Note: the PDK is modified. The flow below ran on IHP SG13G2 with a modified .lib file, in which the cells' delays, pin capacitances and power were randomly rescaled. The results are therefore not those of the original IHP SG13G2. The other PDK files (.lef, .gds, wire RC) are unchanged.

==> config.mk <==
export PLATFORM = ihp-sg13g2
export DESIGN_NAME = ad9228_fco_aligner_flat
export DESIGN_NICKNAME = d
export VERILOG_FILES = /design/src/rtl/ad9228_fco_aligner_if.sv /design/src/rtl/ad9228_fco_aligner.sv /design/src/flat_wrapper.sv
export SDC_FILE = /design/constraint.sdc
export NUM_CORES = 1
export LEC_CHECK = 0
export BUFFER_PORTS_ARGS = -buffer_cell sg13g2_buf_4
export CAP_MARGIN = 0
export CORE_AREA = 18 18 90 111
export CTS_CLUSTER_DIAMETER = 40
export DETAILED_ROUTE_END_ITERATION = 8
export DIE_AREA = 0 0 108 129
export GPL_ROUTABILITY_DRIVEN = 0
export LIB_FILES = /design/modified/sg13g2_stdcell_typ_1p20V_25C.lib
export PLACE_DENSITY = 0.7
export SLEW_MARGIN = 40
export SYNTH_ARGS = -nofsm -noshare
export SYNTH_HDL_FRONTEND = slang
export SYNTH_SLANG_ARGS = --single-unit
==> constraint.sdc <==
create_clock -name data_in_clk -period 4.65 [get_ports data_in_clk]
set_clock_uncertainty 0.05 [all_clocks]
set_input_delay 0.6975 -clock data_in_clk [delete_from_list [all_inputs] [get_ports data_in_clk]]
set_output_delay 0.6975 -clock data_in_clk [all_outputs]
set_load 0.01 [all_outputs]
==> src/rtl/ad9228_fco_aligner_if.sv <==
// Lane-side signal bundle of the AD9228 FCO word aligner: the deserialised FCO/data words
// going in, the aligned data, frame marker and alignment status coming out.
interface ad9228_fco_aligner_if;
   logic [7:0] fco_word;
   logic [7:0] data_in;
   logic       data_valid_in;
   logic [7:0] data_out;
   logic       data_valid_out;
   logic       frame_start;
   logic       bitslip;
   logic       locked;
   logic [3:0] slip_count;
   logic       align_error;

   modport master (
      output fco_word, data_in, data_valid_in,
      input  data_out, data_valid_out, frame_start, bitslip, locked, slip_count, align_error
   );

   modport slave (
      input  fco_word, data_in, data_valid_in,
      output data_out, data_valid_out, frame_start, bitslip, locked, slip_count, align_error
   );
endinterface

==> src/rtl/ad9228_fco_aligner.sv <==
// Word aligner for the AD9228 lanes: bitslips the ISERDES pair until the FCO stream follows the
// FC/0F/C0 frame sequence, then forwards data words tagged with the 2-sample group start.
module ad9228_fco_aligner #(
   parameter logic [7:0] PAT0         = 8'hFC,
   parameter logic [7:0] PAT1         = 8'h0F,
   parameter logic [7:0] PAT2         = 8'hC0,
   parameter int         SETTLE_WORDS = 4,
   parameter int         LOCK_COUNT   = 16,
   parameter int         UNLOCK_COUNT = 4,
   parameter int         MAX_SLIPS    = 8
) (
   input  logic                 data_in_clk,
   input  logic                 rstn,
   ad9228_fco_aligner_if.slave  lane
);

   typedef enum logic [1:0] {SEARCH, SLIP_WAIT, VERIFY, LOCKED} state_t;

   localparam int MW = $clog2(LOCK_COUNT + 1);
   localparam int UW = $clog2(UNLOCK_COUNT + 1);
   localparam int SW = $clog2(SETTLE_WORDS + 1);
   localparam logic [MW-1:0] LOCK_LAST   = MW'(LOCK_COUNT - 1);
   localparam logic [UW-1:0] UNLOCK_LAST = UW'(UNLOCK_COUNT - 1);
   localparam logic [SW-1:0] SETTLE_LAST = SW'(SETTLE_WORDS - 1);
   localparam logic [3:0]    SLIP_LAST   = 4'(MAX_SLIPS - 1);

   function automatic logic [7:0] pat_of(input logic [1:0] p);
      case (p)
         2'd0:    return PAT0;
         2'd1:    return PAT1;
         default: return PAT2;
      endcase
   endfunction

   function automatic logic [1:0] next_phase(input logic [1:0] p);
      return (p == 2'd2) ? 2'd0 : p + 2'd1;
   endfunction

   state_t        state,      state_nxt;
   logic [1:0]    phase,      phase_nxt;
   logic [MW-1:0] match_cnt,  match_nxt;
   logic [UW-1:0] miss_cnt,   miss_nxt;
   logic [SW-1:0] settle_cnt, settle_nxt;
   logic [3:0]    slips,      slips_nxt;
   logic          err,        err_nxt;
   logic          locked_r,   locked_nxt;
   logic          slip_r,     slip_nxt;
   logic          hit;

   logic [7:0]    data_q;
   logic          dv_q;
   logic          fs_q;

   // phase always names the group position the current FCO word should occupy
   assign hit = (lane.fco_word == pat_of(phase));

   always_ff @(posedge data_in_clk or negedge rstn) begin
      if (!rstn) begin
         state      <= SEARCH;
         phase      <= 2'd0;
         match_cnt  <= '0;
         miss_cnt   <= '0;
         settle_cnt <= '0;
         slips      <= '0;
         err        <= 1'b0;
         locked_r   <= 1'b0;
         slip_r     <= 1'b0;
      end else begin
         // NOTE: state uses non-blocking assignments so every register samples pre-edge values.
         state      <= state_nxt;
         phase      <= phase_nxt;
         match_cnt  <= match_nxt;
         miss_cnt   <= miss_nxt;
         settle_cnt <= settle_nxt;
         slips      <= slips_nxt;
         err        <= err_nxt;
         locked_r   <= locked_nxt;
         slip_r     <= slip_nxt;
      end
   end

   always_comb begin
      // NOTE: every variable gets a hold/default value first so no latch is inferred.
      state_nxt  = state;
      phase_nxt  = phase;
      match_nxt  = match_cnt;
      miss_nxt   = miss_cnt;
      settle_nxt = settle_cnt;
      slips_nxt  = slips;
      err_nxt    = err;
      locked_nxt = locked_r;
      slip_nxt   = 1'b0;

      if (lane.data_valid_in) begin
         unique case (state)
            SEARCH: begin
               if (lane.fco_word == PAT0 || lane.fco_word == PAT1 || lane.fco_word == PAT2) begin
                  phase_nxt = (lane.fco_word == PAT0) ? 2'd1 :
                              (lane.fco_word == PAT1) ? 2'd2 : 2'd0;
                  match_nxt = MW'(1);
                  state_nxt = VERIFY;
               end else begin
                  slip_nxt   = 1'b1;
                  settle_nxt = '0;
                  state_nxt  = SLIP_WAIT;
                  if (slips == SLIP_LAST) begin
                     slips_nxt = '0;
                     err_nxt   = 1'b1;
                  end else begin
                     slips_nxt = slips + 4'd1;
                  end
               end
            end
            SLIP_WAIT: begin
               if (settle_cnt == SETTLE_LAST) begin
                  settle_nxt = '0;
                  state_nxt  = SEARCH;
               end else begin
                  settle_nxt = settle_cnt + 1'b1;
               end
            end
            VERIFY: begin
               if (hit) begin
                  match_nxt = match_cnt + 1'b1;
                  phase_nxt = next_phase(phase);
                  if (match_cnt == LOCK_LAST) begin
                     state_nxt  = LOCKED;
                     locked_nxt = 1'b1;
                     slips_nxt  = '0;
                     miss_nxt   = '0;
                  end
               end else begin
                  match_nxt = '0;
                  state_nxt = SEARCH;
               end
            end
            LOCKED: begin
               phase_nxt = next_phase(phase);
               if (hit) begin
                  miss_nxt = '0;
               end else if (miss_cnt == UNLOCK_LAST) begin
                  miss_nxt   = '0;
                  match_nxt  = '0;
                  locked_nxt = 1'b0;
                  state_nxt  = SEARCH;
               end else begin
                  miss_nxt = miss_cnt + 1'b1;
               end
            end
            default: state_nxt = SEARCH;
         endcase
      end
   end

   // Forwarding uses the lock flag as it stood before this word, so the locking word is dropped.
   always_ff @(posedge data_in_clk or negedge rstn) begin
      if (!rstn) begin
         data_q <= '0;
         dv_q   <= 1'b0;
         fs_q   <= 1'b0;
      end else begin
         if (lane.data_valid_in) data_q <= lane.data_in;
         dv_q <= lane.data_valid_in & locked_r;
         fs_q <= lane.data_valid_in & locked_r & (phase == 2'd0);
      end
   end

   assign lane.data_out       = data_q;
   assign lane.data_valid_out = dv_q;
   assign lane.frame_start    = fs_q;
   assign lane.bitslip        = slip_r;
   assign lane.locked         = locked_r;
   assign lane.slip_count     = slips;
   assign lane.align_error    = err;

endmodule

==> src/flat_wrapper.sv <==
// flat-port wrapper written by rule: the top's interface ports become plain ports
module ad9228_fco_aligner_flat 
#(
   parameter logic [7:0] PAT0         = 8'hFC,
   parameter logic [7:0] PAT1         = 8'h0F,
   parameter logic [7:0] PAT2         = 8'hC0,
   parameter int         SETTLE_WORDS = 4,
   parameter int         LOCK_COUNT   = 16,
   parameter int         UNLOCK_COUNT = 4,
   parameter int         MAX_SLIPS    = 8
)
  (data_in_clk, rstn, lane_fco_word, lane_data_in, lane_data_valid_in, lane_data_out, lane_data_valid_out, lane_frame_start, lane_bitslip, lane_locked, lane_slip_count, lane_align_error);
  ad9228_fco_aligner_if lane_i ();
  input  logic data_in_clk;
  input  logic rstn;
  input wire logic [$bits(lane_i.fco_word)-1:0] lane_fco_word;
  input wire logic [$bits(lane_i.data_in)-1:0] lane_data_in;
  input wire logic [$bits(lane_i.data_valid_in)-1:0] lane_data_valid_in;
  output wire logic [$bits(lane_i.data_out)-1:0] lane_data_out;
  output wire logic [$bits(lane_i.data_valid_out)-1:0] lane_data_valid_out;
  output wire logic [$bits(lane_i.frame_start)-1:0] lane_frame_start;
  output wire logic [$bits(lane_i.bitslip)-1:0] lane_bitslip;
  output wire logic [$bits(lane_i.locked)-1:0] lane_locked;
  output wire logic [$bits(lane_i.slip_count)-1:0] lane_slip_count;
  output wire logic [$bits(lane_i.align_error)-1:0] lane_align_error;
  assign lane_i.fco_word = lane_fco_word;
  assign lane_i.data_in = lane_data_in;
  assign lane_i.data_valid_in = lane_data_valid_in;
  assign lane_data_out = lane_i.data_out;
  assign lane_data_valid_out = lane_i.data_valid_out;
  assign lane_frame_start = lane_i.frame_start;
  assign lane_bitslip = lane_i.bitslip;
  assign lane_locked = lane_i.locked;
  assign lane_slip_count = lane_i.slip_count;
  assign lane_align_error = lane_i.align_error;
  ad9228_fco_aligner #(.PAT0(PAT0), .PAT1(PAT1), .PAT2(PAT2), .SETTLE_WORDS(SETTLE_WORDS), .LOCK_COUNT(LOCK_COUNT), .UNLOCK_COUNT(UNLOCK_COUNT), .MAX_SLIPS(MAX_SLIPS)) u_core (.data_in_clk(data_in_clk), .rstn(rstn), .lane(lane_i));
endmodule
==> ihp-sg13g2_excerpts/config.mk <==
# Excerpt of ihp-sg13g2/config.mk
# A value set with ?= is a default, which the design's own settings replace.
export DONT_USE_CELLS += \
sg13g2_lgcp_1 \
sg13g2_sighold \
sg13g2_slgcp_1 \
sg13g2_dfrbp_2
export MIN_ROUTING_LAYER    ?= Metal2
export MAX_ROUTING_LAYER    ?= Metal5
==> ihp-sg13g2_excerpts/tech.lef <==
# Excerpt of ihp-sg13g2/lef/sg13g2_tech.lef
LAYER Metal2
  TYPE ROUTING ;
  DIRECTION VERTICAL ;
  PITCH 0.48 ;
  WIDTH 0.20 ;
END Metal2
LAYER Metal3
  TYPE ROUTING ;
  DIRECTION HORIZONTAL ;
  PITCH 0.42 ;
  WIDTH 0.20 ;
END Metal3
LAYER Metal4
  TYPE ROUTING ;
  DIRECTION VERTICAL ;
  PITCH 0.48 ;
  WIDTH 0.20 ;
END Metal4
LAYER Metal5
  TYPE ROUTING ;
  DIRECTION HORIZONTAL ;
  PITCH 0.42 ;
  WIDTH 0.20 ;
END Metal5
# Excerpt of ihp-sg13g2/lef/sg13g2_stdcell.lef
SITE CoreSite
  CLASS CORE ;
  SIZE 0.48 BY 3.78 ;
END CoreSite
==> ihp-sg13g2_excerpts/setRC.tcl <==
# Excerpt of ihp-sg13g2/setRC.tcl
# kohm/um and pF/um, for estimates until the routed wires are extracted.
set_layer_rc -layer Metal2 -resistance 2.53519E-03 -capacitance 1.69121E-04
set_layer_rc -layer Metal3 -resistance 1.54329E-03 -capacitance 1.82832E-04
set_layer_rc -layer Metal4 -resistance 6.31424E-04 -capacitance 1.66454E-04
set_layer_rc -layer Metal5 -resistance 6.84051E-04 -capacitance 8.57431E-05
set_wire_rc -signal -resistance 2.07259E-03 -capacitance 1.73072E-04
set_wire_rc -clock -resistance 2.48603E-03 -capacitance 1.44812E-04
==> ihp-sg13g2_excerpts/modified/cells.lib <==
/* modified .lib (not the original values) */
/* Excerpt of the modified library that the flow read. It holds, for a selection of cell families,
   the type with the most total area after synthesis of the first run. Some cells of the worst setup
   path after layout of the first run are included. Delay tables are given for some arcs of that
   path, cut to the rows and columns near its slews and loads. Where several tables fit an arc's
   edges, the slowest sets its delay; tables that set no delay on this path are left out. The other
   tables are samples, cut to their first index points. Other cells, attributes and tables are
   omitted. */
/* /design/modified/sg13g2_stdcell_typ_1p20V_25C.lib (modified) */
library (sg13g2_stdcell_typ_1p20V_25C) {
  delay_model : table_lookup;
  capacitive_load_unit (1,pf);
  leakage_power_unit : "1pW";
  time_unit : "1ns";
  voltage_unit : "1V";
  nom_voltage : 1.2;
  power_lut_template (POWER_7x7ds1) {
    variable_1 : input_transition_time;
    variable_2 : total_output_net_capacitance;
  }
  lu_table_template (TIMING_DELAY_7x7ds1) {
    variable_1 : input_net_transition;
    variable_2 : total_output_net_capacitance;
  }
  power_lut_template (passive_POWER_7x1ds1) {
    variable_1 : input_transition_time;
  }
  cell (sg13g2_a21o_1) {
    area : 12.7008;
    pin (X) {
      direction : "output";
      function : "((A1*A2)+B1)";
      max_capacitance : 0.3;
      timing () {
        related_pin : "B1";
        timing_sense : positive_unate;
        timing_type : combinational;
        when : "(A1 * !A2)";
        cell_fall (TIMING_DELAY_7x7ds1) {
          index_1 ("0.0186, 0.0966, 0.174, 0.3294");
          index_2 ("0.001, 0.0234, 0.039");
          values ( \
            "0.149633, 0.25689, 0.316564", \
            "0.203433, 0.311308, 0.37151", \
            "0.242622, 0.353019, 0.413541", \
            "0.300108, 0.414386, 0.475381" \
          );
        }
      }
    }
    pin (A1) {
      direction : "input";
      capacitance : 0.00217406;
    }
    pin (A2) {
      direction : "input";
      capacitance : 0.00224587;
    }
    pin (B1) {
      direction : "input";
      capacitance : 0.0021053;
    }
  }
  cell (sg13g2_a21oi_1) {
    area : 9.072;
    cell_leakage_power : 109.898;
    pin (Y) {
      direction : "output";
      function : "!((A1*A2)+B1)";
      max_capacitance : 0.3;
      timing () {
        related_pin : "A2";
        timing_sense : negative_unate;
        timing_type : combinational;
        cell_fall (TIMING_DELAY_7x7ds1) {
          index_1 ("0.174, 0.3294, 0.6408");
          index_2 ("0.001, 0.0234");
          values ( \
            "0.151817, 0.345152", \
            "0.195525, 0.433687", \
            "0.254963, 0.572406" \
          );
        }
      }
    }
    pin (A1) {
      direction : "input";
      capacitance : 0.00241114;
    }
    pin (A2) {
      direction : "input";
      capacitance : 0.00243959;
    }
    pin (B1) {
      direction : "input";
      capacitance : 0.00230263;
    }
  }
  cell (sg13g2_and2_1) {
    area : 9.072;
    cell_leakage_power : 116.969;
    pin (X) {
      direction : "output";
      function : "(A*B)";
      max_capacitance : 0.3;
      timing () {
        related_pin : "B";
        timing_sense : positive_unate;
        timing_type : combinational;
        cell_fall (TIMING_DELAY_7x7ds1) {
          index_1 ("0.0186, 0.0966");
          index_2 ("0.001, 0.0234, 0.039");
          values ( \
            "0.104456, 0.20054, 0.260131", \
            "0.165522, 0.263529, 0.323364" \
          );
        }
      }
    }
    pin (A) {
      direction : "input";
      capacitance : 0.00277139;
    }
    pin (B) {
      direction : "input";
      capacitance : 0.00276437;
    }
  }
  cell (sg13g2_buf_4) {
    area : 14.5152;
    cell_leakage_power : 205.786;
    pin (X) {
      direction : "output";
      function : "A";
      max_capacitance : 1.2;
      timing () {
        related_pin : "A";
        timing_sense : positive_unate;
        timing_type : combinational;
        cell_fall (TIMING_DELAY_7x7ds1) {
          index_1 ("0.0186, 0.0966");
          index_2 ("0.001, 0.0936, 0.156");
          values ( \
            "0.111776, 0.226696, 0.290086", \
            "0.178723, 0.295448, 0.359119" \
          );
        }
      }
    }
    pin (A) {
      direction : "input";
      capacitance : 0.00370215;
    }
  }
  cell (sg13g2_dfrbpq_1) {
    area : 48.9888;
    cell_leakage_power : 331.835;
    pin (Q) {
      direction : "output";
      function : "IQ";
      max_capacitance : 0.3;
      timing () {
        related_pin : "CLK";
        timing_sense : non_unate;
        timing_type : rising_edge;
        cell_rise (TIMING_DELAY_7x7ds1) {
          index_1 ("0.0186, 0.0966");
          index_2 ("0.001, 0.0234, 0.039");
          values ( \
            "0.211021, 0.299101, 0.357577", \
            "0.261742, 0.350598, 0.409231" \
          );
        }
      }
    }
    pin (CLK) {
      direction : "input";
      capacitance : 0.00227114;
      internal_power () {
        rise_power (passive_POWER_7x1ds1) {
          index_1 ("0.0186, 0.0966, 0.174");
          values ( \
            "0.00983165, 0.00948784, 0.00951134" \
          );
        }
      }
    }
    pin (D) {
      direction : "input";
      capacitance : 0.00116409;
    }
    pin (RESET_B) {
      direction : "input";
      capacitance : 0.00417106;
    }
    ff (IQ,IQN) {
      clear : "RESET_B'";
      clocked_on : "CLK";
      next_state : "D";
    }
  }
  cell (sg13g2_inv_1) {
    area : 5.4432;
    cell_leakage_power : 39.062;
    pin (Y) {
      direction : "output";
      function : "!(A)";
      max_capacitance : 0.3;
      timing () {
        related_pin : "A";
        timing_sense : negative_unate;
        timing_type : combinational;
        cell_rise (TIMING_DELAY_7x7ds1) {
          index_1 ("0.0186, 0.0966, 0.174");
          index_2 ("0.001, 0.0234");
          values ( \
            "0.0306414, 0.126496", \
            "0.0593518, 0.189795", \
            "0.0736944, 0.239935" \
          );
        }
      }
    }
    pin (A) {
      direction : "input";
      capacitance : 0.00235131;
    }
  }
  cell (sg13g2_mux2_1) {
    area : 18.144;
    cell_leakage_power : 192.144;
    pin (X) {
      direction : "output";
      function : "(!S*A0)+(S*A1)";
      max_capacitance : 0.3;
      timing () {
        related_pin : "A0";
        timing_sense : positive_unate;
        timing_type : combinational;
        cell_rise (TIMING_DELAY_7x7ds1) {
          index_1 ("0.0186, 0.0966");
          index_2 ("0.001, 0.0234, 0.039");
          values ( \
            "0.0956479, 0.181146, 0.234887", \
            "0.138643, 0.224544, 0.278402" \
          );
        }
      }
      internal_power () {
        related_pin : "S";
        rise_power (POWER_7x7ds1) {
          index_1 ("0.0186, 0.0966, 0.174");
          index_2 ("0.001, 0.0234");
          values ( \
            "0.00971214, 0.0101194", \
            "0.00961441, 0.010001", \
            "0.00958103, 0.00989186" \
          );
        }
      }
    }
    pin (A0) {
      direction : "input";
      capacitance : 0.00319763;
    }
    pin (A1) {
      direction : "input";
      capacitance : 0.0033173;
    }
    pin (S) {
      direction : "input";
      capacitance : 0.00580786;
    }
  }
  cell (sg13g2_nand2_1) {
    area : 7.2576;
    cell_leakage_power : 39.8103;
    pin (Y) {
      direction : "output";
      function : "!(A*B)";
      max_capacitance : 0.3;
      timing () {
        related_pin : "A";
        timing_sense : negative_unate;
        timing_type : combinational;
        cell_rise (TIMING_DELAY_7x7ds1) {
          index_1 ("0.0186, 0.0966");
          index_2 ("0.001, 0.0234");
          values ( \
            "0.0261257, 0.0998893", \
            "0.0502614, 0.14894" \
          );
        }
      }
      internal_power () {
        related_pin : "B";
        rise_power (POWER_7x7ds1) {
          index_1 ("0.0186, 0.0966, 0.174");
          index_2 ("0.001, 0.0234");
          values ( \
            "0.00262787, 0.00282663", \
            "0.00242235, 0.00264324", \
            "0.00257908, 0.00256016" \
          );
        }
      }
    }
    pin (A) {
      direction : "input";
      capacitance : 0.00242418;
    }
    pin (B) {
      direction : "input";
      capacitance : 0.00250162;
    }
  }
  cell (sg13g2_nor2_1) {
    area : 7.2576;
    cell_leakage_power : 58.0465;
    pin (Y) {
      direction : "output";
      function : "!(A+B)";
      max_capacitance : 0.3;
      timing () {
        related_pin : "A";
        timing_sense : negative_unate;
        timing_type : combinational;
        cell_rise (TIMING_DELAY_7x7ds1) {
          index_1 ("0.0186, 0.0966, 0.174");
          index_2 ("0.001, 0.0234");
          values ( \
            "0.0469816, 0.193667", \
            "0.0734839, 0.228525", \
            "0.0878842, 0.25894" \
          );
        }
      }
    }
    pin (A) {
      direction : "input";
      capacitance : 0.00249336;
    }
    pin (B) {
      direction : "input";
      capacitance : 0.00239363;
    }
  }
  cell (sg13g2_o21ai_1) {
    area : 9.072;
    cell_leakage_power : 115.242;
    pin (Y) {
      direction : "output";
      function : "!((A1+A2)*B1)";
      max_capacitance : 0.3;
      timing () {
        related_pin : "A2";
        timing_sense : negative_unate;
        timing_type : combinational;
        cell_rise (TIMING_DELAY_7x7ds1) {
          index_1 ("0.0966, 0.174");
          index_2 ("0.001, 0.0234");
          values ( \
            "0.117783, 0.337669", \
            "0.145446, 0.384305" \
          );
        }
      }
    }
    pin (A1) {
      direction : "input";
      capacitance : 0.00320297;
    }
    pin (A2) {
      direction : "input";
      capacitance : 0.00317357;
    }
    pin (B1) {
      direction : "input";
      capacitance : 0.00304915;
    }
  }
  cell (sg13g2_or4_1) {
    area : 14.5152;
    cell_leakage_power : 89.3585;
    pin (X) {
      direction : "output";
      function : "(A+B+C+D)";
      max_capacitance : 0.3;
      timing () {
        related_pin : "A";
        timing_sense : positive_unate;
        timing_type : combinational;
        cell_rise (TIMING_DELAY_7x7ds1) {
          index_1 ("0.0186, 0.0966, 0.174");
          index_2 ("0.001, 0.0234");
          values ( \
            "0.117537, 0.238712", \
            "0.192496, 0.313405", \
            "0.244294, 0.367352" \
          );
        }
      }
    }
    pin (A) {
      direction : "input";
      capacitance : 0.00209616;
    }
    pin (B) {
      direction : "input";
      capacitance : 0.00202269;
    }
    pin (C) {
      direction : "input";
      capacitance : 0.00199616;
    }
    pin (D) {
      direction : "input";
      capacitance : 0.00192965;
    }
  }
}
The following results are with the modified .lib, not the original.
# Word-level counts from Yosys, hierarchy flattened
# Index checks and enable logic that the tools add are counted.
# W data, S select, Z words.
op_classes:
  addsub: 5
  n_eq_ne: 21
  mux: 40
  bitwise: 3
  n_reduce_logical: 16
ops:
  columns: ["operator", "n"]
  rows:
  - ["$mux W2", 11]
  - ["$mux W5", 4]
  - ["$mux W3", 6]
  - ["$eq A8 B8 Y1 const B", 2]
  - ["$mux W4", 4]
  - ["$pmux W8 S2", 1]
  - ["$pmux W5 S3", 1]
  - ["$reduce_and A5 Y1", 3]
  - ["$pmux W3 S2", 2]
  - ["$reduce_and A4 Y1", 3]
  - ["$ne A2 B1 Y1 const B", 5]
  - ["$eq A8 B4 Y1 const B", 1]
  - ["$eq A8 B8 Y1", 1]
  - ["$pmux W2 S4", 1]
  - ["$pmux W4 S2", 1]
  - ["$mux W1", 7]
  - ["$add A3 B1 Y3 const B", 2]
  - ["$eq A2 B2 Y1 const B", 3]
  - ["$eq A3 B2 Y1 const B", 2]
  - ["$pmux W2 S3", 1]
  - ["$reduce_and A6 Y1", 1]
  - ["$reduce_bool A2 Y1", 3]
  - ["$add A5 B1 Y5 const B", 1]
  - ["$eq A5 B4 Y1 const B", 1]
  - ["other kinds (13)", 18]
totals:
  ff_bits: 32
  inputBits: 19
  output_inout_bits: 17
  word_cells: 97

# Logic depth before layout (Yosys ltp)
# Gate-level depths: netlist of the first run.
depth:
  depth_word: 6
  mapped_depth: 7
  ltp_nobuf: 6

# Least setup slack after synthesis of the first run
# Ideal clock, no wire load.
synth_timing:
  path_type: "input port to flip-flop"
  start: "input port lane_fco_word[7]"
  end: "register u_core.slips[2], in the netlist u_core.lane.slip_count[2]"
  setup_ps: 167
  arrival_time_ps: 2061
  t_required_ps: 4433
  setup_slack_ps: 2372
  path_stages: 6
  n_path_buf: 0
  cell_sequence: "nand2_2 > or4_1 > and2_2 > or4_1 > a21o_1 > a21o_1"
synth_via:
  elab_chain_cells: 5
  word_cells_on_any_way: 9
  cone_classes: "6 x eq/ne; 3 x reduce/logical"
synth_lines:
  columns: ["item", "line_no", "source"]
  rows:
  - ["start: declaration", "flat_wrapper.sv:16", "input wire logic [$bits(lane_i.fco_word)-1:0] lane_fco_word;"]
  - ["$eq A8 B8 Y1 or $eq A8 B4 Y1 (tied branches)", "ad9228_fco_aligner.sv:97", "if (lane.fco_word == PAT0 || lane.fco_word == PAT1 || lane.fco_word == PAT2) begin"]
  - ["$logic_or A1 B1 Y1 (2 in series)", "ad9228_fco_aligner.sv:97", null]
  - ["$ne A2 B2 Y1 (no source line)", null, null]
  - ["$reduce_and A5 Y1 (no source line) (*)", null, null]
  - ["end signal: assignment", "ad9228_fco_aligner.sv:75", "slips <= slips_nxt;"]
  - ["end: declaration", "ad9228_fco_aligner.sv:44", "logic [3:0] slips, slips_nxt;"]
# Every way passes the cells marked *; elsewhere a longest branch is shown, timed or not.
# A chain may end at the register's enable or synchronous reset.

# Final worst setup path of the first run
layout_timing:
  start: "input port lane_fco_word[4]"
  end: "register u_core.match_cnt[4]"
layout_via:
  elab_chain_cells: 5
  word_cells_on_any_way: 11
  cone_classes: "6 x eq/ne; 2 x mux; 3 x reduce/logical"
layout_lines:
  columns: ["item", "line_no", "source"]
  rows:
  - ["$eq A8 B8 Y1 or $eq A8 B4 Y1 (tied branches)", "ad9228_fco_aligner.sv:97", null]
  - ["$logic_or A1 B1 Y1 (2 in series)", "ad9228_fco_aligner.sv:97", null]
  - ["$ne A2 B1 Y1 (no source line)", null, null]
  - ["$reduce_and A5 Y1 (no source line)", null, null]
  - ["end signal: assignment", "ad9228_fco_aligner.sv:72", "match_cnt <= match_nxt;"]
  - ["end: declaration", "ad9228_fco_aligner.sv:41", "logic [MW-1:0] match_cnt, match_nxt;"]
# Parallel ways exist; a longest one is shown, timed or not.

# The excerpt's cells in the synthesized netlist of the first run
synth_cells_by_type:
  columns: ["cell_type", "n", "total_area_um2"]
  rows:
  - ["dfrbpq_1", 32, 1567.6]
  - ["mux2_1", 10, 181.4]
  - ["nand2_1", 24, 174.2]
  - ["a21oi_1", 18, 163.3]
  - ["o21ai_1", 17, 154.2]
  - ["nor2_1", 16, 116.1]
  - ["a21o_1", 9, 114.3]
  - ["and2_1", 9, 81.6]
  - ["inv_1", 13, 70.8]
  - ["buf_4", 2, 29.0]
  - ["or4_1", 2, 29.0]
  - ["other types (20)", 42, 464.3]
  - ["all cells", 194, 3146.0]

# Worst setup path after layout of the first run, arc by arc
# With extracted wires. A load is pins plus wire; the timer also models wire resistance, so a delay can differ from the table's value at that load.
layout_path_start:
  path_type: "input port to flip-flop"
  port_arrival_ns: 0.6975
layout_arcs:
  columns: ["cell_type", "arc", "edges", "input_wire_delay_ns", "input_transition_ns", "fanout", "output_load_pF", "cell_delay_ns", "out_arrival_ns"]
  rows:
  - ["buf_4", "A -> X", "fall -> fall", 0.0001, 0.0001, 3, 0.0097, 0.1067, 0.8042]
  - ["and2_1", "B -> X", "fall -> fall", 0.0000, 0.0390, 3, 0.0115, 0.1656, 0.9699]
  - ["a21o_1", "A2 -> X", "fall -> fall", 0.0000, 0.0768, 1, 0.0042, 0.2209, 1.1908]
  - ["a22oi_1", "B2 -> Y", "fall -> rise", 0.0000, 0.0508, 8, 0.0329, 0.4162, 1.6071]
  - ["a21oi_1", "A2 -> Y", "rise -> fall", 0.0005, 0.5006, 1, 0.0042, 0.2690, 1.8766]
  - ["a21o_1", "B1 -> X", "fall -> fall", 0.0000, 0.1692, 4, 0.0173, 0.3204, 2.1971]
  - ["o21ai_1", "A2 -> Y", "fall -> rise", 0.0002, 0.1186, 1, 0.0061, 0.1769, 2.3741]
layout_capture:
  arrival_time_ns: 2.3742
  t_required_ns: 4.8358
  setup_slack_ns: 2.4616

The following results are with the modified .lib, not the original.
==> impl.org, run 1 <==
** Pwr
- Power spread over the standard cell area amounts to 214 nW/um^2.
- VDD sags by at most 1.40 mV.
- Sum of internal, switching and leakage power :: 0.815 mW
- In this run the static leakage power is 169 nW.

** CTS
- Clock tree buffer depth :: 2
- Clock slew seen by the registers of the worst setup and hold paths :: 0.07 ns
- Once the clock tree was built, the setup fixing pass inserted 0 buffers.
- H-tree Lvls :: 3
- The tree built by TritonCTS fans out to 32 sinks.
- In this run, post-CTS hold repair placed 0 buffers.
- TritonCTS built the clock tree.
- Number of buffers added by the clock tree synthesis step :: 9
- CTS Root Buffer Type :: buf_4
- Latest clock arrival within the worst-skew pair :: 0.43 ns
- Post-CTS sizing :: 0

** Synth
- For this run, the number of Yosys warnings is 1.
- Dominant cells by area after synthesis :: dfrbpq_1, mux2_1, nand2_1, a21oi_1, o21ai_1
- Counting every net in the synthesized netlist gives 213.
- Fraction of synthesized cell area taken by the top area cell type :: 49.8%
- The synthesized netlist occupies a cell area of 3150 um^2.
- Synthesis instantiated 31 different standard cells from the library.
- In this run, synthesis produced a sequential element count of 32.
- Largest area contributor in the netlist :: dfrbpq_1
- Gate Count Post-Synth :: 194
- Avg Cell Area, Syn :: 16.2 um^2
- Share of the yosys chip area belonging to registers :: 49.8%

** Cells and area
- Number of nets in the layout :: 264
- Measured on the finished design, the core utilization comes to 58.6%.
- Across the whole layout, storage elements account for 1570 um^2.
- Area of the multi-input gates :: 1440 um^2
- The post-route netlist has 21.4% of its cells at a drive strength greater than 1.
- Leading cell type in the layout, fill and taps excluded :: buf_4
- From synthesis to final layout, the design area changed by 20.9%.
- Fill cell count :: 347
- In the layout the commonest cells are buf_4, dfrbpq_1, nand2_1, a21oi_1, o21ai_1.
- Total inserted antenna cells :: 0

** Timing
- Final count of pins violating max slew :: 0
- For this run, the top clock speed supported by timing is 457 MHz.
- The max-fanout violation count is 0.
- In this run the tightest slew margin relative to its limit is 80.0%.
- For the pin with the worst max-slew slack, the measured transition is 0.501 ns.
- In the finished design, the share of the clock period the worst path needs comes to 47.1%.
- Fin crit period :: 2.19 ns
- Final setup violation count :: 0
- Total Neg Setup Slack :: 0 ns
- Final hold violation count :: 0
- Setup repair after global routing left no endpoint under its margin.

** Critical path
- CP max stage cell :: a22oi_1
- At the worst endpoint, the arrival time is 2.37 ns.
- Family with the most delay on the worst path :: compound AO/OA/AOI/OAI gates
- Required time worst endpoint :: 4.84 ns
- The worst setup path is captured at a flop.
- The number of buffers and inverters on the critical path is 1.
- Maximum fanout count along the critical path :: 8
- The critical path goes through buf_4 > and2_1 > a21o_1 > a22oi_1 > a21oi_1 > a21o_1 > o21ai_1.
- In this design, the stage delay of the slowest critical-path cell is 0.42 ns.
- The critical path in this run is classified as input pin to flop.
- Most used cell, CP :: a21o_1
- The worst setup path is launched from an input pin.

** Floorplanning
- After floorplanning, the core was divided into 24 placement rows.
- The die is 129 um tall.
- The floorplan step defined a core boundary enclosing 6490 um^2.
- Initial cell density of the core :: 48.5%
- The die covers 13900 um^2.
- Tap cells :: 0
- The die is 108 um wide.
- Ports placed on the boundary :: 36

** Routing
- Metal3 Wirelength :: 2420 um
- Routed Antenna Nets :: 0
- TritonRoute pass-1 iters :: 4
- For this run, design rule violations remaining after detail routing come to 0.
- Metal4 routed WL :: 261 um
- Count of routing violations after the opening detailed-route iteration :: 150
- Wire per inst :: 24.4 um
- For this block, the via count after detailed routing is 1534.
- Dividing the detail-routed via count by the number of cells gives 6.31.
- Total routed wirelength :: 5930 um
- For this block, wires on Metal2 add up to 3250 um.

** GRT
- Residual overflow from global routing :: 0
- The number of global-route vias before repair was 1520.
- Global routing consumed, over all layers together, 6.43% of the routing resources.
- Entering global routing, the biggest net connects 9 pins.
- Global-route wire length before repair :: 9690 um
- The initial antenna violation count is 0.

** Outcome
- The run finished with clean final reports.

** Flow run
- Number of maximum-capacitance violations :: 0

** Worst hold path
- The path class of the tightest hold or removal check is flop to flop.

** Placement
- Number of I/O port buffers :: 35
- Placed wire-length estimate after detailed placement :: 4830 um
## flip-flops by register name (all words and copies together), names as in the netlist
name / count
u_core.lane.align_error: 1
u_core.lane.bitslip: 1
u_core.lane.data_out: 8
u_core.lane.data_valid_out: 1
u_core.lane.frame_start: 1
u_core.lane.locked: 1
u_core.lane.slip_count: 4
u_core.match_cnt: 5
u_core.miss_cnt: 3
u_core.phase: 2
u_core.settle_cnt: 3
u_core.state: 2
## cell type report
cell class | instances | share of cell area (%)
timing repair buffer | 46 | 15.5
multi-input combinational | 142 | 37.8
sequential | 32 | 41.2
inverter | 14 | 2.05
clock buffer | 9 | 3.44
## where the power goes
part / total (mW) / switching (mW) / internal (mW)
Clock: 0.130 / 0.0542 / 0.0756
Combinational: 0.229 / 0.106 / 0.122
Sequential: 0.457 / 0.0426 / 0.414
## synth_stat cells, drive strengths merged
cell type and instances:
a21oi 19, mux2 13, nand4 1, nand2b 1
nor3 6, buf 6, and4 3, inv 14
a21o 9, and2 10, nor2b 3, a22oi 5
nand3 6, or2 1, a221oi 1, nor2 16
or4 2, nand2 25, dfrbpq 32, nand3b 1
o21ai 17, and3 1, nor4 2
## cells by family after synthesis
group           after synthesis  synth area share [%]
simple gates                 78                  21.7
buf+inv                      20                  4.44
compound gates               51                  16.4
flops                        32                  49.8
mux                          13                  7.67
## worst paths after layout
| check | startpoint | endpoint | slack, ns | cells past startpoint |
|---|---|---|---|---|
| max | lane_fco_word[4] | u_core.match_cnt[4] | 2.46 | 7 |
| max in group asynchronous | rstn | u_core.lane.data_out[3] | 2.85 | 4 |
| min reg2reg | u_core.miss_cnt[2] | u_core.miss_cnt[2] | 0.37 | 2 |
| min | u_core.miss_cnt[2] | u_core.miss_cnt[2] | 0.37 | 2 |
| max reg2reg | u_core.phase[0] | u_core.lane.slip_count[2] | 2.56 | 6 |
| min in group asynchronous | rstn | u_core.phase[1] | 0.50 | 1 |
## tightest hold or removal path: stages, from the launching register on
cell	delay (ns)
dfrbpq_1	0.27
inv_1	0.06
a21oi_1	0.06
## per-stage QoR
stage               cell area [um^2]  setup slack [ns]  hold slack, ns  instances
floorplan                       3150              2.37           0.298        194
global placement                3670              2.11           0.318        234
detailed placement              3670              2.04           0.348        234
CTS                             3800              2.51           0.374        243
global route                    3800              2.33           0.413        243
finish                          3800              2.46           0.373        243
## routing by layer
metal   global-route usage (%)  part of all wire, %
Metal5                       0                    0
Metal4                       0                  4.4
Metal3                    8.87                   41
Metal2                    18.5                   55
(Power assumes the default switching activity.)
==> run 2, diff against run 1 <==
--- a/config.mk
+++ b/config.mk
@@ -13,7 +13,7 @@
 export DIE_AREA = 0 0 108 129
 export GPL_ROUTABILITY_DRIVEN = 0
 export LIB_FILES = /design/modified/sg13g2_stdcell_typ_1p20V_25C.lib
-export PLACE_DENSITY = 0.7
+export PLACE_DENSITY = 0.73
 export SLEW_MARGIN = 40
 export SYNTH_ARGS = -nofsm -noshare
 export SYNTH_HDL_FRONTEND = slang
==> constraint.sdc (replaced) <==
create_clock -name data_in_clk -period 1.8 [get_ports data_in_clk]
set_clock_uncertainty 0.05 [all_clocks]
set_input_delay 0.27 -clock data_in_clk [delete_from_list [all_inputs] [get_ports data_in_clk]]
set_output_delay 0.27 -clock data_in_clk [all_outputs]
set_load 0.01 [all_outputs]
The following results are with the modified .lib, not the original.
==> run 2 against run 1 <==
Cell count up 13%. Clock power rose to 2.6 times the previous value. Global-route usage is essentially flat. Combinational power grew to 2.9 times the previous value. Critical path depth decreased by 1. Worst setup slack got worse by 2.5 ns. Wire length is 3.3% higher. Cell area up 7.1%. Die area did not move. The flow now finishes with violations (setup timing). Critical path type is now flop to flop. Power grew to 2.6 times the previous value.
==> impl.org, run 2 (same netlist as run 1, synthesis figures left out) <==
** CTS
- Clock tree from TritonCTS :: built
- The clock passes through at most 2 buffers.
- H-tree Lvls :: 3
- Clock sink count :: 32
- The tree is rooted in a buf_4.
- TritonCTS created 9 clock buffers.
- For the worst-skew pair, the clock arrives at the later sink with an insertion delay of 0.43 ns.
- Hold repair after CTS inserted 0 buffers.
- Clock slew seen by the registers of the worst setup and hold paths :: 0.06 ns

** Cells and area
- Leaving out fill and tap cells, the most frequent cell in the layout is buf_4.
- Share of cells above drive strength 1 :: 22.9%
- Fill cell count :: 370
- The number of antenna diodes in the final layout is 0.
- Compared with the post-synthesis result, the final layout area differs by 29.5%.
- Leading cell types in the layout, fill and taps excluded :: buf_4, buf_1, dfrbpq_1, nand2_1, o21ai_1
- Final cell area excluding filler cells :: 4070 um^2
- The register with the most flip-flops in the layout has 8 of them.
- In the final design database the tool counted 296 nets.

** Critical path
- STA classifies the critical path endpoint as a flop.
- Maximum fanout count along the critical path :: 3
- Source of the critical timing path :: u_core.phase[0]
- Data on the critical path arrives at its endpoint at 2.11 ns.
- Sort of element at the start of the critical path :: flop
- Reg2reg start :: u_core.phase[0]
- For this run, the slowest stage of the critical path takes 0.35 ns.
- Critical path, cell by cell :: nor2b_2 > or4_1 > and2_2 > or4_1 > a21o_1 > a21o_1
- Among all stages on the critical path, the largest delay is contributed by or4_1.
- Required time worst endpoint :: 2.02 ns
- Setup CP Type :: flop to flop

** Timing
- Setup repair after global routing could not meet its margin everywhere.
- Setup violations remaining at the end of the flow were counted as 8.
- Static timing analysis puts the maximum clock frequency at 530 MHz.
- Worst Hold Slack :: 0.0682 ns
- Across all setup checks in the final design, the least slack found is -0.0871 ns.
- For the pin with the worst max-slew slack, the measured transition is 0.383 ns.
- Share of the clock period used by the worst path after layout :: 105%
- Pins over their fanout limit :: 0
- The smallest clock period supported by the final layout is computed as 1.89 ns.
- The worst pin sits at a relative slew slack of 84.7%.
- The number of hold-slack violations in the final timing report came to 0.
- Final count of pins violating max slew :: 0

** Floorplanning
- Initial cell density of the core :: 48.5%
- Core footprint :: 6490 um^2
- The floorplan step set the die width to 108 um.
- The die covers 13900 um^2.
- During tapcell insertion the tool placed 0 well taps.
- Ports placed on the boundary :: 36
- Placement Rows :: 24
- Die Height :: 129 um

** Pwr
- Logic gate share of total power :: 30.3%
- Power spent charging and discharging nets :: 0.533 mW
- Per report_power, the clock group accounts for 15.5% of the total.
- Worst IR drop on VDD :: 6.61 mV
- Summed over all cells, the static leakage comes to 147 nW.
- Internal Pwr Total :: 1.62 mW
- Sum of internal, switching and leakage power :: 2.15 mW
- Power Density :: 529 nW/um^2
- Share of total power consumed by net switching :: 24.8%
- Part of the total power dissipated in sequential elements :: 54.2%

** Routing
- Drt drc :: 0
- Metal3 Wirelength :: 2580 um
- Wire per inst :: 22.3 um
- DR top layer :: Metal4
- Count of routing violations after the opening detailed-route iteration :: 83
- The routed design has 6120 um of wire.
- TritonRoute pass-1 iters :: 4
- In the routed layout, each cell is associated on average with a via count of 5.99.
- Across all layers, the routed design uses 1647 vias.
- Wire segments on Metal4 add up to 236 um in the final route.
- In the final routing, the length of wire on Metal2 measures 3300 um.
- The detail route stage leaves a number of antenna-violating nets equal to 0.

** GRT
- For this run, the total global-route usage over all layers was measured as 6.47%.
- Entering global routing, the biggest net connects 9 pins.
- Vias in the first global route :: 1623
- Residual overflow from global routing :: 0
- Initial antenna violation count :: 0
- The first global-routing pass estimated 9680 um of wire.

** Placement
- Placed wire-length estimate after detailed placement :: 4710 um
- Area after DPL :: 3860 um^2
- Worst setup timing slack at the placement stage :: -0.239 ns
- Number of I/O port buffers :: 35

** Worst hold path
- Class of the most critical hold timing path :: input pin to flop
- Hold Startpoint :: lane_data_in[2]

** Outcome
- The final reports fail on setup timing.
- Outcome :: finished with violations

** Flow run
- Number of maximum-capacitance violations :: 0
run 2: cell types whose count changed in the layout (fill, tap and decap cells not counted), moves of 3 or more:
cell     change
a21oi_1      -3
a21oi_2      +3
buf_1       +28
buf_2        +4
run 2: timing repair:
item                                    4_1_cts  5_1_grt
pin swaps                                     2        2
endpoints found under the setup margin        9       16
resized for setup                             6        1
setup buffers                                 2        5
run 2: worst max-delay path, delay by kind of cell, from the launching register on:
family | cells | cell delay (ns)
DFF | 1 | 0.27
and+or+nand+nor | 4 | 0.96
AOI/OAI and AO/OA | 2 | 0.45
run 2: power groups by stage:
stage	Sequential [mW]	Clock (mW)	Combinational (mW)
2_1_floorplan	1.18	0	0.366
3_3_place_gp	1.18	0	0.627
5_1_grt	1.19	0.375	0.723
4_1_cts	1.17	0.351	0.648
6_report	1.17	0.334	0.653
3_5_place_dp	1.18	0	0.641
run 2: worst paths after layout:
path	endpoint	slack (ns)	depth (start not counted)
setup / recovery	u_core.lane.slip_count[2]	-0.09	6
hold / removal	u_core.lane.data_out[2]	0.07	2
hold reg to reg	u_core.settle_cnt[2]	0.35	2
min in group asynchronous	u_core.match_cnt[3]	0.11	1
max in group asynchronous	u_core.lane.slip_count[0]	1.03	2
setup reg to reg	u_core.lane.slip_count[2]	-0.09	6
run 2: metrics by stage:
| stage | util (%) | std cells | setup TNS [ns] |
|---|---|---|---|
| after floorplan | - | 194 | -0.0161 |
| after global placement | 59.5 | 259 | -2.62 |
| after detailed placement | 59.5 | 259 | -3.27 |
| after CTS | 62.1 | 270 | -0.179 |
| after global routing | 62.8 | 275 | -1.95 |
| final | 62.8 | 275 | -0.373 |
run 2: area by class of cell:
type	count	area, um^2	area share, %
Inverter	14	78.0	1.92
Clock buffer	9	131	3.21
Multi-Input combinational cell	142	1470	36.0
Timing Repair Buffer	78	827	20.3
Sequential cell	32	1570	38.5
run 2: metal layers:
layer / track usage, % / up-vias
Metal5: 0 / -
Metal4: 0 / 0
Metal1: - / 862
Metal3: 9.45 / 36
Metal2: 17.8 / 749
==> run 3, diff against run 2 <==
--- a/config.mk
+++ b/config.mk
@@ -5,15 +5,15 @@
 export SDC_FILE = /design/constraint.sdc
 export NUM_CORES = 1
 export LEC_CHECK = 0
-export BUFFER_PORTS_ARGS = -buffer_cell sg13g2_buf_4
 export CAP_MARGIN = 0
 export CORE_AREA = 18 18 90 111
 export CTS_CLUSTER_DIAMETER = 40
 export DETAILED_ROUTE_END_ITERATION = 8
 export DIE_AREA = 0 0 108 129
+export DONT_BUFFER_PORTS = 1
 export GPL_ROUTABILITY_DRIVEN = 0
 export LIB_FILES = /design/modified/sg13g2_stdcell_typ_1p20V_25C.lib
-export PLACE_DENSITY = 0.73
+export PLACE_DENSITY = 0.66
 export SLEW_MARGIN = 40
 export SYNTH_ARGS = -nofsm -noshare
 export SYNTH_HDL_FRONTEND = slang
The following results are with the modified .lib, not the original.
==> run 3 against run 2 <==
The flow finishes with violations (hold timing, setup timing). Utilization down 4.5 points. Hold slack worse by 0.15 ns. Combinational power down 16%. Flip-flop and latch count unchanged. Power down 3.4%. Wire length down 1.5%. Die area unchanged. Clock power up 2%. First-iteration DRC count up 83%. Count of clock-buffer cells in the layout unchanged. Sequential share of layout area up 3.0 points. Critical endpoint unchanged. Largest power group unchanged.
==> impl.org, run 3 (same netlist as run 1, synthesis figures left out) <==
** Outcome
- Outcome :: finished with violations
- Violated checks :: hold timing, setup timing

** Floorplanning
- Die Height :: 129 um
- The floorplan step defined a die boundary enclosing 13900 um^2.
- Chip Width :: 108 um
- During tapcell insertion the tool placed 0 well taps.
- In this run the standard cell core region covers 6490 um^2.
- Initial cell density of the core :: 48.5%
- For this design the top-level I/O count stands at 36.
- After floorplanning, the core was divided into 24 placement rows.

** Critical path
- Data arrives at the worst endpoint at 2.13 ns.
- Required time worst endpoint :: 2.03 ns
- For this run, the slowest stage of the critical path takes 0.37 ns.
- Reg2reg start :: u_core.phase[0]
- Maximum fanout count along the critical path :: 3
- The setup check on the worst reg-to-reg path leaves a slack of -0.1 ns.
- The critical path is of the flop to flop type.
- Among cell families on the critical path, the largest total delay comes from simple AND/OR/NAND/NOR gates.
- The worst setup path is captured at a flop.
- The endpoint identified for the worst register-to-register timing path is u_core.lane.slip_count[2].
- Worst R2R Path Depth :: 6
- STA classifies the critical path startpoint as a flop.
- Worst Path Buf+Inv :: 0
- The signal on the critical path passes through nor2b_2 > or4_1 > and2_2 > or4_1 > a21o_1 > a21o_1.
- CP max stage cell :: or4_1

** Cells and area
- Share of cells above drive strength 1 :: 12.7%
- With fillers left out, the area of the finished cells amounts to 3780 um^2.
- The number of antenna diodes in the final layout is 0.
- Layout overhead on the synthesized area :: 20.2%
- Leading cell type in the layout, fill and taps excluded :: dfrbpq_1
- Leading cell types in the layout, fill and taps excluded :: dfrbpq_1, buf_1, nand2_1, dlygate4sd3_1, o21ai_1
- Max reg flops :: 8
- The net count of the finished layout is 266.

** CTS
- The H-tree was split into 3 levels.
- CTS Root Buffer Type :: buf_4
- Clock latency on the worst-skew pair, taken at its later pin, is 0.43 ns.
- TritonCTS built the clock tree.
- CTS saw 32 sinks.
- Clock slew seen by the registers of the worst setup and hold paths :: 0.07 ns
- Clock tree buffer depth :: 2
- Number of buffers added by the clock tree synthesis step :: 9

** Pwr
- IR analysis of the VDD net gives a maximum drop of 4.90 mV.
- In this run switching power makes up 24.7% of total power.
- The clock network is responsible for 16.3% of the overall power.
- Power spent charging and discharging nets :: 0.513 mW
- Part of the total power dissipated in sequential elements :: 57.3%
- Leakage power figure :: 172 nW
- In this run, the combinational gates consume 26.3% of the power.
- The internal portion of the total power is 1.57 mW.
- Power Density :: 550 nW/um^2

** Routing
- The first routing iteration left 152 violations.
- The final layout contains routed wiring with a total length of 6030 um.
- Drt drc :: 0
- Dividing the detail-routed via count by the number of cells gives 6.39.
- After detailed routing, the average wire length per cell comes to 24.6 um.
- The first detailed-routing pass ran for 4 iterations.
- The detail route stage leaves a number of antenna-violating nets equal to 0.
- Across all layers, the routed design uses 1566 vias.

** GRT
- Initial antenna violation count :: 0
- The first global-routing pass estimated 9780 um of wire.
- Entering global routing, the biggest net connects 33 pins.
- The number of global-route vias before repair was 1529.
- The total overflow left after global routing is 0.
- Overall fraction of global-route tracks in use :: 6.44%

** Timing
- Achievable frequency :: 527 MHz
- Final setup violation count :: 9
- Final hold violation count :: 32
- The tightest hold path in the finished design has a slack of -0.0847 ns.
- The worst pin sits at a relative slew slack of 88.6%.
- Share of the clock period used by the worst path after layout :: 105%
- The total count of max-transition violations in the final report is 0.
- Setup repair after global routing could not meet its margin everywhere.
- For the pin with the worst max-slew slack, the measured transition is 0.287 ns.
- In the post-route analysis, the smallest setup slack over all paths is -0.0965 ns.
- After layout, the minimum clock period comes to 1.90 ns.
- The max-fanout violation count came to 0.

** Placement
- During placement, the flow inserted port buffers numbering 0.
- Summed over all nets, the half-perimeter wirelength after detailed placement is 4250 um.
- Summing all placed instances gives a cell area of 3250 um^2.

** Flow run
- Across the run, the number of max-cap violations was 0.

** Worst hold path
- Class of the most critical hold timing path :: input pin to asynchronous set/reset pin
## run 3: power by group through the flow
stage / Sequential, mW / Clock [mW] / Combinational [mW]
after floorplan: 1.18 / 0 / 0.366
after detailed placement: 1.21 / 0 / 0.475
after global placement: 1.21 / 0 / 0.455
final: 1.19 / 0.340 / 0.548
after CTS: 1.20 / 0.345 / 0.534
after global routing: 1.22 / 0.381 / 0.618
## run 3: timing repair
item,in CTS,in global routing
setup buffers,4,3
hold buffers,17,1
resized for setup,8,5
pin swaps,6,4
setup endpoints to repair,11,14
endpoints found under the hold margin,42,33
## run 3: cell type report
cell class | instances | area, um^2
fill | 345 | 2710
sequential | 32 | 1570
multi-input combinational | 142 | 1490
timing repair buffer | 48 | 519
clock buffer | 9 | 131
inverter | 14 | 78.0
## run 3: routing by layer
layer / global-route usage, % / wire [um] / up-vias / part of all wire [%]
Metal5: 0 / 0 / - / 0
Metal4: 0 / 186 / 0 / 3.1
Metal3: 9.22 / 2510 / 41 / 42
Metal2: 18.0 / 3330 / 720 / 55
Metal1: - / - / 805 / -
## run 3: stage by stage
step | setup TNS (ns) | util (%) | worst slack, ns | instances | power, mW
after floorplan | -0.0161 | - | -0.0161 | 194 | 1.54
after global placement | -0.902 | 50.1 | -0.160 | 211 | 1.66
after detailed placement | -1.73 | 50.1 | -0.211 | 211 | 1.69
after CTS | -0.196 | 57.3 | -0.0766 | 241 | 2.08
after global routing | -1.50 | 58.3 | -0.189 | 245 | 2.22
final | -0.430 | 58.3 | -0.0965 | 245 | 2.08
## run 3: how the worst max path moves through the flow
stage / end / from / slack, ns / cells after the start
floorplan: u_core.lane.slip_count[2] / u_core.phase[0] / -0.02 / 6
global placement: u_core.lane.slip_count[2] / lane_fco_word[2] / -0.16 / 7
detailed placement: u_core.lane.slip_count[2] / lane_fco_word[2] / -0.21 / 7
CTS: u_core.lane.slip_count[2] / u_core.match_cnt[0] / -0.08 / 6
global route: u_core.lane.slip_count[2] / u_core.phase[0] / -0.19 / 6
finish: u_core.lane.slip_count[2] / u_core.phase[0] / -0.1 / 6
